===== src/rtl/median_window_loader.sv =====
// ---------------------------------------------------------------------------
// median_window_loader
//   Upstream feeder for the 12-input median/sort network. Collects a
//   valid/ready stream of W-bit samples into an N-word sliding window and
//   presents each complete window as one registered, stable vector.
//   Word i of win_data drives sorter input data_i. Consecutive windows are
//   offset by STRIDE samples (STRIDE < N overlaps, STRIDE == N does not).
//
// Handshake rule (both ports): a transfer happens at a rising clk edge when
//   valid && ready are both high. A producer holds valid and data stable
//   until the transfer; ready may depend combinationally on flush/rst_n.
//
// Ports
//   clk        in   1    single clock, rising edge
//   rst_n      in   1    asynchronous, active-low reset
//   in_valid   in   1    upstream sample valid
//   in_ready   out  1    sample accepted this cycle (combinational)
//   in_data    in   W    sample
//   flush      in   1    synchronous discard of partial or complete window
//   win_valid  out  1    win_data holds a complete window
//   win_ready  in   1    downstream consumes the window
//   win_data   out  N*W  word i = win_data[i*W +: W]; word 0 oldest
//   win_seq    out  16   count of windows consumed, modulo 2^16
// ---------------------------------------------------------------------------
module median_window_loader #(
    parameter int N      = 12,
    parameter int W      = 32,
    parameter int STRIDE = 1
) (
    input  logic             clk,
    input  logic             rst_n,
    input  logic             in_valid,
    output logic             in_ready,
    input  logic [W-1:0]     in_data,
    input  logic             flush,
    output logic             win_valid,
    input  logic             win_ready,
    output logic [N*W-1:0]   win_data,
    output logic [15:0]      win_seq
);

    localparam int CW = $clog2(N + 1);

    generate
        if (STRIDE < 1 || STRIDE > N) begin : g_bad_stride
            $error("median_window_loader: STRIDE must be in 1..N");
        end
    endgenerate

    typedef enum logic [1:0] {
        FILL    = 2'd0,
        PRESENT = 2'd1,
        SLIDE   = 2'd2
    } state_t;

    state_t          state;
    logic [CW-1:0]   fill_cnt;
    logic [CW-1:0]   slide_cnt;
    logic [15:0]     seq_q;
    logic            accept;

    // Ready drops immediately on flush or reset so no sample is lost into a
    // window that is being discarded.
    assign in_ready = rst_n && !flush && (state == FILL || state == SLIDE);
    assign accept   = in_valid && in_ready;
    assign win_seq  = seq_q;

    always_ff @(posedge clk or negedge rst_n) begin
        if (!rst_n) begin
            state     <= FILL;
            fill_cnt  <= '0;
            slide_cnt <= '0;
            win_data  <= '0;
            seq_q     <= '0;
            win_valid <= 1'b0;
        end else if (flush) begin
            // Flush beats a simultaneous window handshake: seq_q is untouched.
            state     <= FILL;
            fill_cnt  <= '0;
            slide_cnt <= '0;
            win_data  <= '0;
            win_valid <= 1'b0;
        end else begin
            case (state)
                FILL: begin
                    if (accept) begin
                        // Oldest word falls out at word 0, newest enters at word N-1.
                        win_data <= {in_data, win_data[N*W-1:W]};
                        if (fill_cnt == CW'(N - 1)) begin
                            fill_cnt  <= '0;
                            state     <= PRESENT;
                            win_valid <= 1'b1;
                        end else begin
                            fill_cnt <= fill_cnt + 1'b1;
                        end
                    end
                end
                PRESENT: begin
                    if (win_ready) begin
                        seq_q     <= seq_q + 16'd1;
                        slide_cnt <= '0;
                        state     <= SLIDE;
                        win_valid <= 1'b0;
                    end
                end
                SLIDE: begin
                    if (accept) begin
                        win_data <= {in_data, win_data[N*W-1:W]};
                        if (slide_cnt == CW'(STRIDE - 1)) begin
                            slide_cnt <= '0;
                            state     <= PRESENT;
                            win_valid <= 1'b1;
                        end else begin
                            slide_cnt <= slide_cnt + 1'b1;
                        end
                    end
                end
                default: begin
                    state     <= FILL;
                    fill_cnt  <= '0;
                    slide_cnt <= '0;
                    win_valid <= 1'b0;
                end
            endcase
        end
    end

endmodule


===== config.mk =====
export PLATFORM = ihp-sg13g2
export DESIGN_NAME = median_window_loader
export DESIGN_NICKNAME = d
export VERILOG_FILES = /design/src/rtl/median_window_loader.sv
export SDC_FILE = /design/constraint.sdc
export NUM_CORES = 1
export LEC_CHECK = 0
export ABC_AREA = 1
export BUFFER_PORTS_ARGS = -buffer_cell sg13g2_buf_2
export CAP_MARGIN = 15
export CORE_MARGIN = 24
export CORE_UTILIZATION = 49
export CTS_CLUSTER_SIZE = 5
export DETAILED_ROUTE_END_ITERATION = 6
export HOLD_SLACK_MARGIN = 0.02
export PLACE_DENSITY = 0.85
export RECOVER_POWER = 100
export SYNTH_ARGS = -nofsm -noshare
export SYNTH_HDL_FRONTEND = slang
export SYNTH_SLANG_ARGS = --single-unit

===== constraint.sdc =====
create_clock -name clk -period 1.05 [get_ports clk]
set_input_delay 0.21 -clock clk [delete_from_list [all_inputs] [get_ports clk]]
set_output_delay 0.21 -clock clk [all_outputs]
set_load 0.01 [all_outputs]

Word level (Yosys, flattened, before mapping)

Cells that the tools add are included.
Widths: inputs -> output; s select.

Register bits: 411
Bits of input ports: 37
Logic and storage cells: 62
Output and inout port bits: 402

Bitwise logic cells: 1
Eq/ne operators: 10
Multiplexer cells: 26
Reduce and logical (&&, ||, !) cells: 16
Add/subtract/negate cells: 3

Operator list:

| cell                  | count |
|---|---|
| $mux 384              | 3 |
| $mux 4                | 7 |
| $add 16x1->16 const B | 1 |
| $mux 2                | 6 |
| $pmux 4 s3            | 1 |
| $ne 3x3->1 const B    | 3 |
| $add 4x1->4 const B   | 2 |
| $pmux 4 s2            | 1 |
| $mux 1                | 6 |
| $ne 3x2->1 const B    | 2 |
| $pmux 2 s3            | 1 |
| $reduce_and 3->1      | 2 |
| $reduce_and 5->1      | 1 |
| $eq 4x4->1 const B    | 1 |
| $logic_not 4->1       | 1 |
| $reduce_and 2->1      | 2 |
| $reduce_bool 2->1     | 2 |
| $reduce_or 2->1       | 2 |
| $logic_and 1x1->1     | 3 |
| $pmux 1 s3            | 1 |
| $eq 2x1->1 const B    | 1 |
| $eq 2x2->1 const B    | 1 |
| $logic_not 2->1       | 1 |
| $ne 2x1->1 const B    | 1 |
| other kinds (4)       | 4 |

Depth between registers and ports, before layout

Gate-level depths: netlist (run 1).

Word-level depth: 7
Mapped depth: 14
Gate-level depth less buffers: 13

Worst setup path after synthesis (run 1)

OpenSTA, ideal clock, no wires.

Path kind: register -> register
Start point: register seq_q[0] (netlist: win_seq[0])
End point: register seq_q[15] (netlist: win_seq[15])
Clock period less this slack: 1.154 ns
Library setup time: 0.123 ns
Path buffers: 0
Cell stages (with the launch flop): 9
Arrival time: 1.031 ns
Path slack: -0.104 ns
Cell sequence: dfrbpq_1 nand2_2 nor2_2 nand4_1 nor3_2 nand3_1 nor3_2 nand3_1 xnor2_1

Longest elaborated chain between the ends: 1

RTL lines:

| item                     | line | text |
|---|---|---|
| start: declaration       | 59   | `logic [15:0] seq_q;` |
| start signal: assignment | 100  | `seq_q <= seq_q + 16'd1;` |
| $add 16x1->16            | 100  |  |

No other way between the ends.
A chain may end at the register's enable or synchronous reset.

Worst setup path after layout (run 1)

Start point: register state[0]
End point: register fill_cnt[2]

Longest elaborated chain between the ends: 6
Elaborated cells between the ends (all ways): 12

RTL lines:

| item                                                 | line   | text |
|---|---|---|
| start: declaration                                   | 56     | `state_t state;` |
| start signal: assignment                             | 70     | `state <= FILL;` |
| start signal: assignment                             | 78     | `state <= FILL;` |
| start signal: assignment                             | 91     | `state <= PRESENT;` |
| $eq 2x2->1 / $logic_not 2->1 (equally long branches) | 64, 84 |  |
| $logic_or 1x1->1                                     | 64     | `assign in_ready = rst_n && !flush && (state == FILL \|\| state == SLIDE);` |
| $logic_and 1x1->1                                    | 64     |  |
| $logic_and 1x1->1                                    | 65     | `assign accept = in_valid && in_ready;` |
| $ne 3x3->1 (no line)                                 | --     |  |
| $reduce_and 2->1 (no line)                           | --     |  |
| end signal: assignment                               | 94     | `fill_cnt <= fill_cnt + 1'b1;` |
| end: declaration                                     | 57     | `logic [CW-1:0] fill_cnt;` |

Parallel ways exist; a longest one is shown, timed or not.

==> results of run 1 <==
## Yosys cell counts (all sizes together)
| cell | count |
|---|---|
| a21o | 2 |
| a21oi | 3 |
| a22oi | 1 |
| and2 | 1 |
| and3 | 1 |
| buf | 129 |
| dfrbpq | 410 |
| inv | 406 |
| nand2 | 20 |
| nand2b | 1 |
| nand3 | 391 |
| nand3b | 1 |
| nand4 | 1 |
| nor2 | 19 |
| nor2b | 6 |
| nor3 | 6 |
| nor4 | 2 |
| o21ai | 389 |
| xnor2 | 12 |
| xor2 | 3 |
## through the flow
step / total power [uW] / worst slack, ns / cell area (um^2)
finish: 48000 / -0.267 / 48000
global route: 48700 / -0.331 / 48000
CTS: 46800 / -0.147 / 46900
detailed placement: 24200 / -0.394 / 38100
global placement: 24000 / -0.178 / 38100
floorplan: 22800 / -0.0706 / 31300
## per-layer routing
layer   track usage, %  wire length (um)
Metal5           0.187               476
Metal4            1.25             11100
Metal3            21.8             46200
Metal2            37.8             53900
## state kept, by name, indices dropped and copies added, names as in the netlist
signal,flops
fill_cnt,4
slide_cnt,4
state,2
win_data,384
win_seq,16
## power by group through the flow
stage               combinational [uW]  clock (uW)  sequential [uW]
CTS                               3580       21600            21600
detailed placement                2380           0            21800
global placement                  2280           0            21800
global route                      4570       22500            21700
floorplan                          961           0            21800
finish                            4410       21900            21700
## tightest hold or removal path, stage by stage
cell             delay (ns)
sg13g2_buf_2           0.07
sg13g2_nand2b_1        0.10
sg13g2_buf_1           0.08
sg13g2_o21ai_1         0.04
## cell families after synthesis
group                     Yosys count  synth area share, %
AOI/OAI and AO/OA                 395                 11.5
and+or+nand+nor                   449                 13.1
xor gates and xnor gates           15                0.696
DFF                               410                 64.2
buffers and inverters             535                 10.5
## worst max path at each step
stage                        start       endpoint  cells after the start
final                     state[0]    fill_cnt[2]                     14
after global routing      state[0]    fill_cnt[2]                     14
after CTS                 state[0]    fill_cnt[2]                     14
after detailed placement     flush  win_data[355]                     11
after global placement       flush    fill_cnt[2]                     15
after floorplan              flush     win_seq[8]                     10
## repair_timing
item                                   4_1_cts  5_1_grt
hold buffers                                32        0
resized for setup                          271      128
pin swaps                                   23       27
endpoints found under the hold margin       32        0
setup endpoints to repair                  370      431
cloned                                       0        0
setup buffers                               46       30
## cell type report
class / count / area (um^2)
clock buffers: 116 / 5130
fillers: 2219 / 15000
inverters: 406 / 2230
multi-input cells: 859 / 7980
flip-flops and latches: 410 / 20100
repair buffers: 901 / 12500
==> impl_summary.md, run 1 <==
Run status
The run finished, with violations left. The final reports fail on max-fanout violations, negative setup slack.

Logic synthesis
Counting flops and latches in the post-synthesis netlist gives 410. Synthesis instantiated 28 different standard cells from the library. The mean area per synthesized cell is 17.3 um^2.

For this run, the number of Yosys warnings is 1. By area the synthesized netlist is led by sg13g2_dfrbpq_1, sg13g2_nand3_1, sg13g2_o21ai_1. sg13g2_dfrbpq_1 takes more of the synthesized area than any other cell. The number of nets in the synthesized netlist is 1841. Summing every instance area after synthesis gives 0.0313 mm^2. Sequential elements use 64.2% of the synthesized area. The portion of synthesized cell area occupied by the leading cell type is 64.2%. The count of mapped cells out of synthesis is 1804.

Worst setup path
The number of buffers and inverters on the critical path is 6. The worst setup path is of the flop to flop kind. The critical path required time is 1.31 ns.

The worst path arrival time is 1.58 ns. The reg-to-reg endpoint is fill_cnt[2]. In this run the critical register-to-register path is launched from state[0]. The nature of the critical path startpoint is a flop. The delay of the slowest cell on the worst path is 0.18 ns. The largest fanout of any net on the critical path is 3. STA classifies the critical path endpoint as a flop. The signal on the critical path passes through nor2_2 -> inv_2 -> nor2b_2 -> nand2_2 -> inv_4 -> buf_8 -> nor2_2 -> nor3_2 -> inv_2 -> nor2_2 -> inv_2 -> nor2_2 -> inv_2 -> a22oi_1. Broken down by cell family, the worst path's largest delay share belongs to simple AND/OR/NAND/NOR gates. The cell depth of the worst flop-to-flop path is 14.

The largest individual stage delay along the critical path comes from the cell sg13g2_dfrbpq_2. Setup slack on the worst reg-to-reg path comes out at -0.27 ns.

Floorplan
In this run the core area contains 66 standard-cell rows. The die is 301 um tall. The tap cell count is 0. For this design the top-level I/O count stands at 439. Once the floorplan was initialized, standard cells occupied 49.7% of the core. The core footprint is 0.0630 mm^2. The die footprint is 0.0904 mm^2. The die is 301 um wide.

Cells and area
Excluding fillers, the count of instances in the completed layout stands at 2692. The fraction of layout cells with a size suffix above 1 is 19.2%. From synthesis to final layout, the design area changed by 53.4%. The utilization of the core after routing is 76.2%. The number of antenna diodes in the final layout is 0. The library cells used most frequently in the layout, excluding fill and tap cells, are sg13g2_buf_1, sg13g2_dfrbpq_1, sg13g2_inv_1, sg13g2_nand3_1, sg13g2_o21ai_1. The net count of the finished layout is 2714. The most common cell after layout, fill and taps aside is sg13g2_buf_1.

Clock network
Clock tree synthesis inserted a total of 99 buffers. The worst-case clock buffer depth is 3. After clock tree synthesis, the clock-pin slew on the worst setup and hold paths is 0.02 ns. TritonCTS built the clock tree. The clock drives 410 sinks.

CTS built an H-tree with a depth of 4. The tree is rooted in a sg13g2_buf_8. The later pin in the worst-skew pair is clocked with a latency of 0.41 ns.

STA
Setup repair after global routing could not meet its margin everywhere. The tightest slew margin relative to the limit is 87.7%. The max-slew violation count is 0. The final setup TNS is -45.32 ns. The part of the cycle the worst path needs is 125%. The count of final hold-check violations is 0. Derived from the worst setup path, the maximum achievable clock frequency is 759 MHz. The clock arrives with 0.0165 ns of skew.

The max-fanout violation count is 1. The final period demand of the worst path is 1.32 ns. Once routing completed, OpenROAD measured the worst setup slack at -0.267 ns.

Setup violations remaining at the end of the flow were counted as 520. The minimum hold slack is 0.132 ns. The transition at the pin with the smallest max-transition slack is 0.309 ns.

Routing
The initial detailed-routing violation count is 2088. The routed layout has 18800 vias. The remaining design rule violation count is 0. The final wirelength is 112000 um.

The per-cell via count in the routed design is 6.97. The detail route stage leaves a number of antenna-violating nets equal to 0. The length of the first detailed-routing pass in iterations is 6. After detailed routing, the average wire length per cell comes to 41.5 um.

Run
The tool flagged a number of max-cap violations equal to 0.

Global routing
The first global-routing pass estimated 151000 um of wire. The number of antenna violations at the first check in global routing is 0. The via count of the first global-routing pass is 17300. The total overflow left after global routing is 0. The global router's overall resource usage is 14.8%. The largest net degree at the start of global routing is 17.

Pwr
In this run the power density over the cells is 1000 mW/mm^2. The share of power burned in the clock network is 45.7%. The analysis attributes to cell leakage a power of 1.52 uW. The combinational share of power is 9.2%. The part of the power in registers is 45.1%. The cell internal power dissipation is 39500 uW. The largest vdd supply drop is 27900 uV. The switching portion of total power is 17.7%.

The switching power is 8510 uW.

Hold path
The number of cells traversed by the worst hold path is 4. The worst hold path begins at win_ready. In this run the worst hold path is classified as primary input to flop.

The worst hold path terminates at state[0].

Placement
The count of buffers added on input and output ports is 438. The routability congestion estimate from global placement is 0.628. Once placement completed, the tool counted placed cells totaling 2478. The estimated wirelength of the detail-placed design is 66900 um.
No activity file was read; power rests on OpenSTA's default activity.
==> run 2, diff against run 1 <==
BUFFER_PORTS_ARGS = not set   (was -buffer_cell sg13g2_buf_2)
CORE_UTILIZATION = 55   (was 49)
DONT_BUFFER_PORTS = 1   (was not set)
PLACE_DENSITY = 0.83   (was 0.85)
==> run 2 against run 1 <==
- the run ends with negative hold slack, max-fanout violations, negative setup slack unresolved
- final area decreased by 11%
- setup slack improved by 0.078 ns
- critical path depth fell by 5
- die area down 9.2%
- largest cell class unchanged
- sequential share of layout area increased by 5.2 points
- via count decreased by 17%
- flip-flop and latch count unchanged
==> impl_summary.md, run 2 (same netlist as run 1, synthesis figures left out) <==
Run status
Run status: complete, but fails checks (unchanged). Failing checks: negative hold slack, max-fanout violations, negative setup slack (was max-fanout violations, negative setup slack).

Worst setup path
The critical path required time was 1.29 ns (was 1.31 ns). The kind of cell adding the most delay to the critical path is buffers and inverters (was simple AND/OR/NAND/NOR gates). The largest fanout of any net on the critical path is 411 (was 3). The nature of the critical path startpoint is a primary input (was flop).

The delay of the slowest cell on the worst path is 0.22 ns (was 0.18 ns). The slowest cell on the critical path is sg13g2_nor2b_2 (was sg13g2_dfrbpq_2). The worst path arrival time is 1.48 ns (was 1.58 ns).

The startpoint-to-endpoint class of the critical path is primary input to flop (was flop to flop). The endpoint kind of the worst setup timing path was a flop (unchanged). The critical path buffer and inverter count was 5 (was 6). Cells traversed along the worst timing path: nor2b_2 -> nand2_2 -> buf_2 -> nand2_2 -> buf_8 -> buf_16 -> buf_16 -> buf_8 -> o21ai_1 (was nor2_2 -> inv_2 -> nor2b_2 -> nand2_2 -> inv_4 -> buf_8 -> nor2_2 -> nor3_2 -> inv_2 -> nor2_2 -> inv_2 -> nor2_2 -> inv_2 -> a22oi_1).

Routing
The per-cell via count in the routed design was 7.18 (was 6.97). The initial detailed-routing violation count came to 1586 (was 2088). The final wirelength came to 90500 um (was 112000 um). The length of the first detailed-routing pass in iterations came to 5 (was 6).

The number of nets still failing antenna checks after routing is 0 (unchanged). The remaining design rule violation count is 0 (unchanged). The number of vias after detailed routing came to 15600 (was 18800). The post-detailed-route wirelength per cell is 41.8 um (was 41.5 um).

Placement
The number of placed instances, taps included was 1967 (was 2478). The estimated wirelength of the detail-placed design is 57500 um (was 66900 um). The number of port buffers is 0 (was 438). The routability congestion estimate from global placement is 0.629 (was 0.628).

Clock network
The clock-pin slew reported for the worst setup and hold paths after clock tree synthesis is 0.02 ns (about the same). The total CTS buffers is 99 (unchanged). The CTS tree is done (unchanged).

The buffer cell driving the clock tree root is sg13g2_buf_8 (unchanged). The clock latency of the later-clocked register in the worst-skew pair is 0.40 ns (was 0.41 ns). The worst-case clock buffer depth was 3 (unchanged). The number of sinks handled by clock tree synthesis is 410 (unchanged).

The H-tree depth is 4 (unchanged).

Floorplan
The tap cell count was 0 (unchanged). The die span in x is 286 um (was 301 um). The vertical extent of the die was 286 um (was 301 um). The die footprint is 0.0821 mm^2 (was 0.0904 mm^2).

The number of standard-cell rows in the floorplan is 62 (was 66). The effective utilization at floorplan is 56.1% (was 49.7%). The number of top-level pins was 439 (unchanged). The core footprint was 0.0558 mm^2 (was 0.0630 mm^2).

Cells and area
The most common cell after layout, fill and taps aside is sg13g2_dfrbpq_1 (was sg13g2_buf_1). The fraction of layout cells with a size suffix above 1 is 17.1% (was 19.2%). The largest register by flop count is win_data (unchanged).

Most frequent cells in the layout: sg13g2_dfrbpq_1, sg13g2_inv_1, sg13g2_nand3_1, sg13g2_o21ai_1, sg13g2_buf_16 (was sg13g2_buf_1, sg13g2_dfrbpq_1, sg13g2_inv_1, sg13g2_nand3_1, sg13g2_o21ai_1). The final-stage net count is 2188 (was 2714). The final-layout fill cell count is 1837 (was 2219). The number of standard cells in the final layout excluding fillers is 2167 (was 2692). The number of flip-flops in the largest register was 384 (unchanged). The total inserted antenna cells was 0 (unchanged). The layout-stage area growth over the synthesis result is 36.5% (was 53.4%).

Pwr
The power density over the cells is 1100 mW/mm^2 (was 1000 mW/mm^2). The reported leakage power is 1.32 uW (was 1.52 uW). The share of power burned in the clock network is 46.3% (was 45.7%). The part of the power in registers is 46.4% (was 45.1%). The switching power is 7790 uW (was 8510 uW). The combinational share of power is 7.3% (was 9.2%). The largest vdd supply drop is 19000 uV (was 27900 uV).

The switching portion of total power is 16.6% (was 17.7%). The cell internal power dissipation is 39000 uW (was 39500 uW).

STA
The max-fanout violation count was 1 (unchanged). Setup repair after global routing missed its margin: yes (unchanged). The transition at the pin with the smallest max-transition slack is 1.85 ns (was 0.309 ns). The count of final hold-check violations is 4 (was 0). The max-slew violation count came to 0 (unchanged). The final period demand of the worst path is 1.24 ns (was 1.32 ns). The worst clock skew is 0.00934 ns (was 0.0165 ns). The part of the cycle the worst path needs is 118% (was 125%). The final-report setup violation count came to 571 (was 520). The fmax came to 807 MHz (was 759 MHz). The tightest slew margin relative to the limit is 26.4% (was 87.7%). The minimum hold slack is -0.0274 ns (was 0.132 ns). The setup slack of the critical path after layout is -0.190 ns (was -0.267 ns).

Global routing
The number of antenna violations at the first check in global routing is 0 (unchanged). The total congestion overflow after global routing is 0 (unchanged). The largest net degree at the start of global routing is 412 (was 17). The global router's overall resource usage was 13.3% (was 14.8%).

The global-route wire length before repair is 124000 um (was 151000 um). The via count of the first global-routing pass is 14300 (was 17300).

Hold path
The type of the worst min-delay path was primary input to asynchronous set/reset pin (was primary input to flop).

Run
The max-cap violation count is 0 (unchanged).
[run 2: changes by cell type in the layout (fill, tap and decap cells not counted), moves of 5 or more]
cell / delta
sg13g2_buf_2: -100
sg13g2_nand2_2: -5
sg13g2_buf_1: -392
sg13g2_buf_16: -31
sg13g2_buf_8: -6
sg13g2_nand2_1: +5
[run 2: area by class of cell]
class                      instances  area, um^2  share of cell area (%)
timing repair buffer             375        7290                    17.1
multi-input combinational        859        7960                    18.6
sequential                       410       20100                    47.0
inverter                         406        2230                    5.23
clock buffer                     117        5130                    12.0
[run 2: power groups by stage]
stage | sequential [uW] | clock [uW] | combinational [uW]
4_1_cts | 21700 | 21500 | 2700
6_report | 21700 | 21700 | 3410
3_5_place_dp | 21800 | 0 | 2000
2_1_floorplan | 21800 | 0 | 961
3_3_place_gp | 21800 | 0 | 1920
5_1_grt | 21700 | 22300 | 3570
[run 2: repair_timing]
item	in CTS	in global routing
resized for setup	151	147
pin swaps	14	44
hold buffers	33	1
endpoints found under the hold margin	33	1
setup buffers	16	41
endpoints found under the setup margin	401	407
[run 2: final timing paths]
path	slack [ns]	cells past startpoint	to	from
setup / recovery	-0.19	9	win_data[365]	rst_n
hold / removal	-0.03	0	win_data[339]	rst_n
setup reg to reg	-0.18	11	win_data[365]	state[0]
hold reg to reg	0.29	2	slide_cnt[3]	slide_cnt[3]
max in group asynchronous	-0.17	0	win_data[221]	rst_n
min in group clk	0.07	4	fill_cnt[0]	in_valid
[run 2: metrics by stage]
step	setup slack [ns]	total power, uW	util, %	cell area, um^2	TNS (ns)
2_1_floorplan	-0.0706	22800	-	31300	-0.356
3_3_place_gp	-0.626	23700	60.4	33700	-223.33
3_5_place_dp	-0.788	23800	60.4	33700	-248.66
4_1_cts	-0.181	45800	73.7	41100	-45.50
5_1_grt	-0.335	47600	76.5	42700	-89.05
6_report	-0.190	46800	76.5	42700	-54.46
[run 2: per-layer routing]
layer | vias to the layer above | routed length, um | GRT usage [%]
Metal5 | - | 559 | 0.0757
Metal4 | 56 | 6220 | 0.811
Metal3 | 951 | 38600 | 20.3
Metal2 | 7632 | 45100 | 33.5
Metal1 | 6914 | - | -
[run 2: worst reg2reg max path: stages, from the launching register on]
cell,delay (ns)
sg13g2_dfrbpq_1,0.19
sg13g2_nor2_2,0.04
sg13g2_inv_2,0.04
sg13g2_nor2b_2,0.04
sg13g2_nand2_2,0.08
sg13g2_buf_2,0.09
sg13g2_nand2_2,0.07
sg13g2_buf_8,0.12
sg13g2_buf_16,0.09
sg13g2_buf_16,0.09
sg13g2_buf_8,0.08
sg13g2_o21ai_1,0.16
==> run 3, diff against run 2 <==
PLACE_DENSITY = 0.8   (was 0.83)
clock period = 1.5 ns   (was 1.05 ns; I/O delays follow)
==> run 3 against run 2 <==
- the run ends with max-fanout violations unresolved
- count of clock-buffer cells in the layout shrank 4
- via count shrank 0.87%
- global-route usage shrank 1.3 points
- non-clock buffer count shrank 40
- hold slack gained 0.060 ns
==> impl_summary.md, run 3 (same netlist as run 1, synthesis figures left out) <==
Worst setup path
The reg-to-reg endpoint is win_seq[13] (was win_data[365]). The worst setup slack for register-to-register paths came to 0.04 ns (was -0.18 ns). The critical path required time is 1.77 ns (was 1.29 ns). The kind of cell adding the most delay to the critical path was simple AND/OR/NAND/NOR gates (was buffers and inverters). The startpoint-to-endpoint class of the critical path was flop to flop (was primary input to flop). The endpoint kind of the worst setup timing path is a flop (unchanged). The slowest cell on the critical path is sg13g2_nand3_1 (was sg13g2_nor2b_2). Cells traversed along the worst timing path: nand2_2 -> nor2_2 -> nand4_1 -> nor3_1 -> nand3_1 -> nor3_2 -> nand2_1 -> xnor2_1 (was nor2b_2 -> nand2_2 -> buf_2 -> nand2_2 -> buf_8 -> buf_16 -> buf_16 -> buf_8 -> o21ai_1). The nature of the critical path startpoint is a flop (was primary input). The worst path arrival time is 1.74 ns (was 1.48 ns). The largest fanout of any net on the critical path is 4 (was 411). The cell depth of the worst flop-to-flop path is 8 (was 11). The startpoint of the worst register-to-register path is win_seq[3] (was state[0]). The critical path buffer and inverter count is 0 (was 5).

The delay of the slowest cell on the worst path came to 0.27 ns (was 0.22 ns).

Routing
The Metal2 wire length is 44800 um (was 45100 um). The remaining design rule violation count came to 0 (unchanged). The topmost layer with routed signal wires was Metal5 (unchanged). The sum of Metal4 wire segment lengths after detailed routing came to 6980 um (was 6220 um).

The number of nets still failing antenna checks after routing is 0 (unchanged). The number of vias after detailed routing was 15400 (was 15600). The length of the first detailed-routing pass in iterations came to 5 (unchanged). The Metal3 wire length came to 38600 um (about the same). The final wirelength is 90800 um (was 90500 um). The initial detailed-routing violation count is 1520 (was 1586). The per-cell via count in the routed design is 7.26 (was 7.18). The post-detailed-route wirelength per cell is 42.8 um (was 41.8 um).

Floorplan
The number of top-level pins is 439 (unchanged). The die footprint is 0.0821 mm^2 (unchanged). The core footprint was 0.0558 mm^2 (unchanged). The number of standard-cell rows in the floorplan came to 62 (unchanged). The tap cell count was 0 (unchanged). The vertical extent of the die came to 286 um (unchanged). The die span in x came to 286 um (unchanged). The effective utilization at floorplan is 56.1% (unchanged).

Clock network
The H-tree depth was 4 (unchanged). The total CTS buffers is 99 (unchanged). The buffer cell driving the clock tree root is sg13g2_buf_8 (unchanged). The clock latency of the later-clocked register in the worst-skew pair is 0.41 ns (was 0.40 ns). The CTS tree is done (unchanged). The number of sinks handled by clock tree synthesis is 410 (unchanged). The worst-case clock buffer depth is 3 (unchanged). The clock-pin slew reported for the worst setup and hold paths after clock tree synthesis came to 0.02 ns (about the same).

STA
The max-slew violation count is 0 (unchanged). The tightest slew margin relative to the limit is 54.4% (was 26.4%). Dividing the final minimum period by the clock period gives 97.5%. The transition at the pin with the smallest max-transition slack came to 1.14 ns (was 1.85 ns). The final period demand of the worst path is 1.46 ns. The worst clock skew came to 0.0148 ns (was 0.00934 ns). The setup slack of the critical path after layout is 0.0375 ns (was -0.190 ns). Derived from the worst setup path, the maximum achievable clock frequency is 684 MHz.

The max-fanout violation count was 1 (unchanged). The final-report setup violation count is 0 (was 571). The count of final hold-check violations came to 0 (was 4). Setup repair after global routing missed its margin: yes (unchanged).

Global routing
The largest net degree at the start of global routing is 412 (unchanged). The global-route wire length before repair was 112000 um (was 124000 um). The total congestion overflow after global routing was 0 (unchanged).

The global router's overall resource usage is 12.0% (was 13.3%). The number of antenna violations at the first check in global routing is 0 (unchanged). The via count of the first global-routing pass is 13500 (was 14300).

Cells and area
The utilization of the core after routing came to 78.8% (was 76.5%). Most frequent cells in the layout: sg13g2_dfrbpq_1, sg13g2_inv_1, sg13g2_nand3_1, sg13g2_o21ai_1, sg13g2_buf_16 (unchanged). The total inserted antenna cells is 0 (unchanged). The fraction of layout cells with a size suffix above 1 was 16.3% (was 17.1%). The most common cell after layout, fill and taps aside was sg13g2_dfrbpq_1 (unchanged). The largest register by flop count is win_data (unchanged). The final-stage net count came to 2148 (was 2188). The number of flip-flops in the largest register was 384 (unchanged). The final-layout fill cell count is 1709 (was 1837). The layout-stage area growth over the synthesis result is 40.6% (was 36.5%).

Pwr
The reported leakage power is 1.30 uW (was 1.32 uW). The largest vdd supply drop was 16600 uV (was 19000 uV). The power density over the cells was 751 mW/mm^2 (was 1100 mW/mm^2). The total power after layout was 33000 uW (was 46800 uW).

Placement
The estimated wirelength of the detail-placed design was 56200 um (was 57500 um). The pre-CTS worst setup slack is -0.308 ns (was -0.788 ns). The routability congestion estimate from global placement was 0.612 (was 0.629). The number of port buffers is 0 (unchanged).

Run status
Run status: complete, but fails checks (unchanged). Failing checks: max-fanout violations (was negative hold slack, max-fanout violations, negative setup slack).

Hold path
The type of the worst min-delay path is primary input to asynchronous set/reset pin (unchanged).

Run
The max-cap violation count is 0 (unchanged).
-- run 3: power breakdown --
part | switching, uW | internal [uW]
sequential | 123 | 15100
combinational | 1070 | 1670
clock | 4260 | 10800
-- run 3: metrics by stage --
step | hold WS (ns) | area [um^2] | instances | setup TNS (ns)
CTS | 0.0206 | 38600 | 2054 | 0
floorplan | 0.268 | 31300 | 1804 | 0
global placement | 0.280 | 33000 | 1910 | -1.51
detailed placement | 0.284 | 33000 | 1913 | -39.76
finish | 0.0322 | 44000 | 2123 | 0
global route | 0.0641 | 44000 | 2123 | -0.413
-- run 3: repair_timing --
action / 4_1_cts / 5_1_grt
hold buffers: 28 / 5
setup buffers: 0 / 66
resized for setup: 0 / 418
setup endpoints to repair: 0 / 393
hold endpoints to repair: 28 / 5
-- run 3: final cells by class --
cell class	instances	area (um^2)	area share, %
Sequential cell	410	20100	45.7
Multi-Input combinational cell	859	7940	18.1
Inverter	406	2230	5.08
Clock buffer	113	5100	11.6
Timing Repair Buffer	335	8620	19.6
-- run 3: worst max-delay path by stage --
stage,start,end,slack (ns),cells after the start
detailed placement,rst_n,win_data[340],-0.31,9
global route,win_seq[3],win_seq[15],-0.1,8
finish,win_seq[3],win_seq[13],0.04,8
global placement,rst_n,win_data[55],-0.05,7
CTS,rst_n,win_data[278],0.006,9
floorplan,flush,win_seq[8],0.29,10
-- run 3: metal layers --
layer	GRT usage, %	vias to the layer above
Metal5	0.139	-
Metal4	0.733	46
Metal1	-	6838
Metal2	28.7	7518
Metal3	19.5	1016
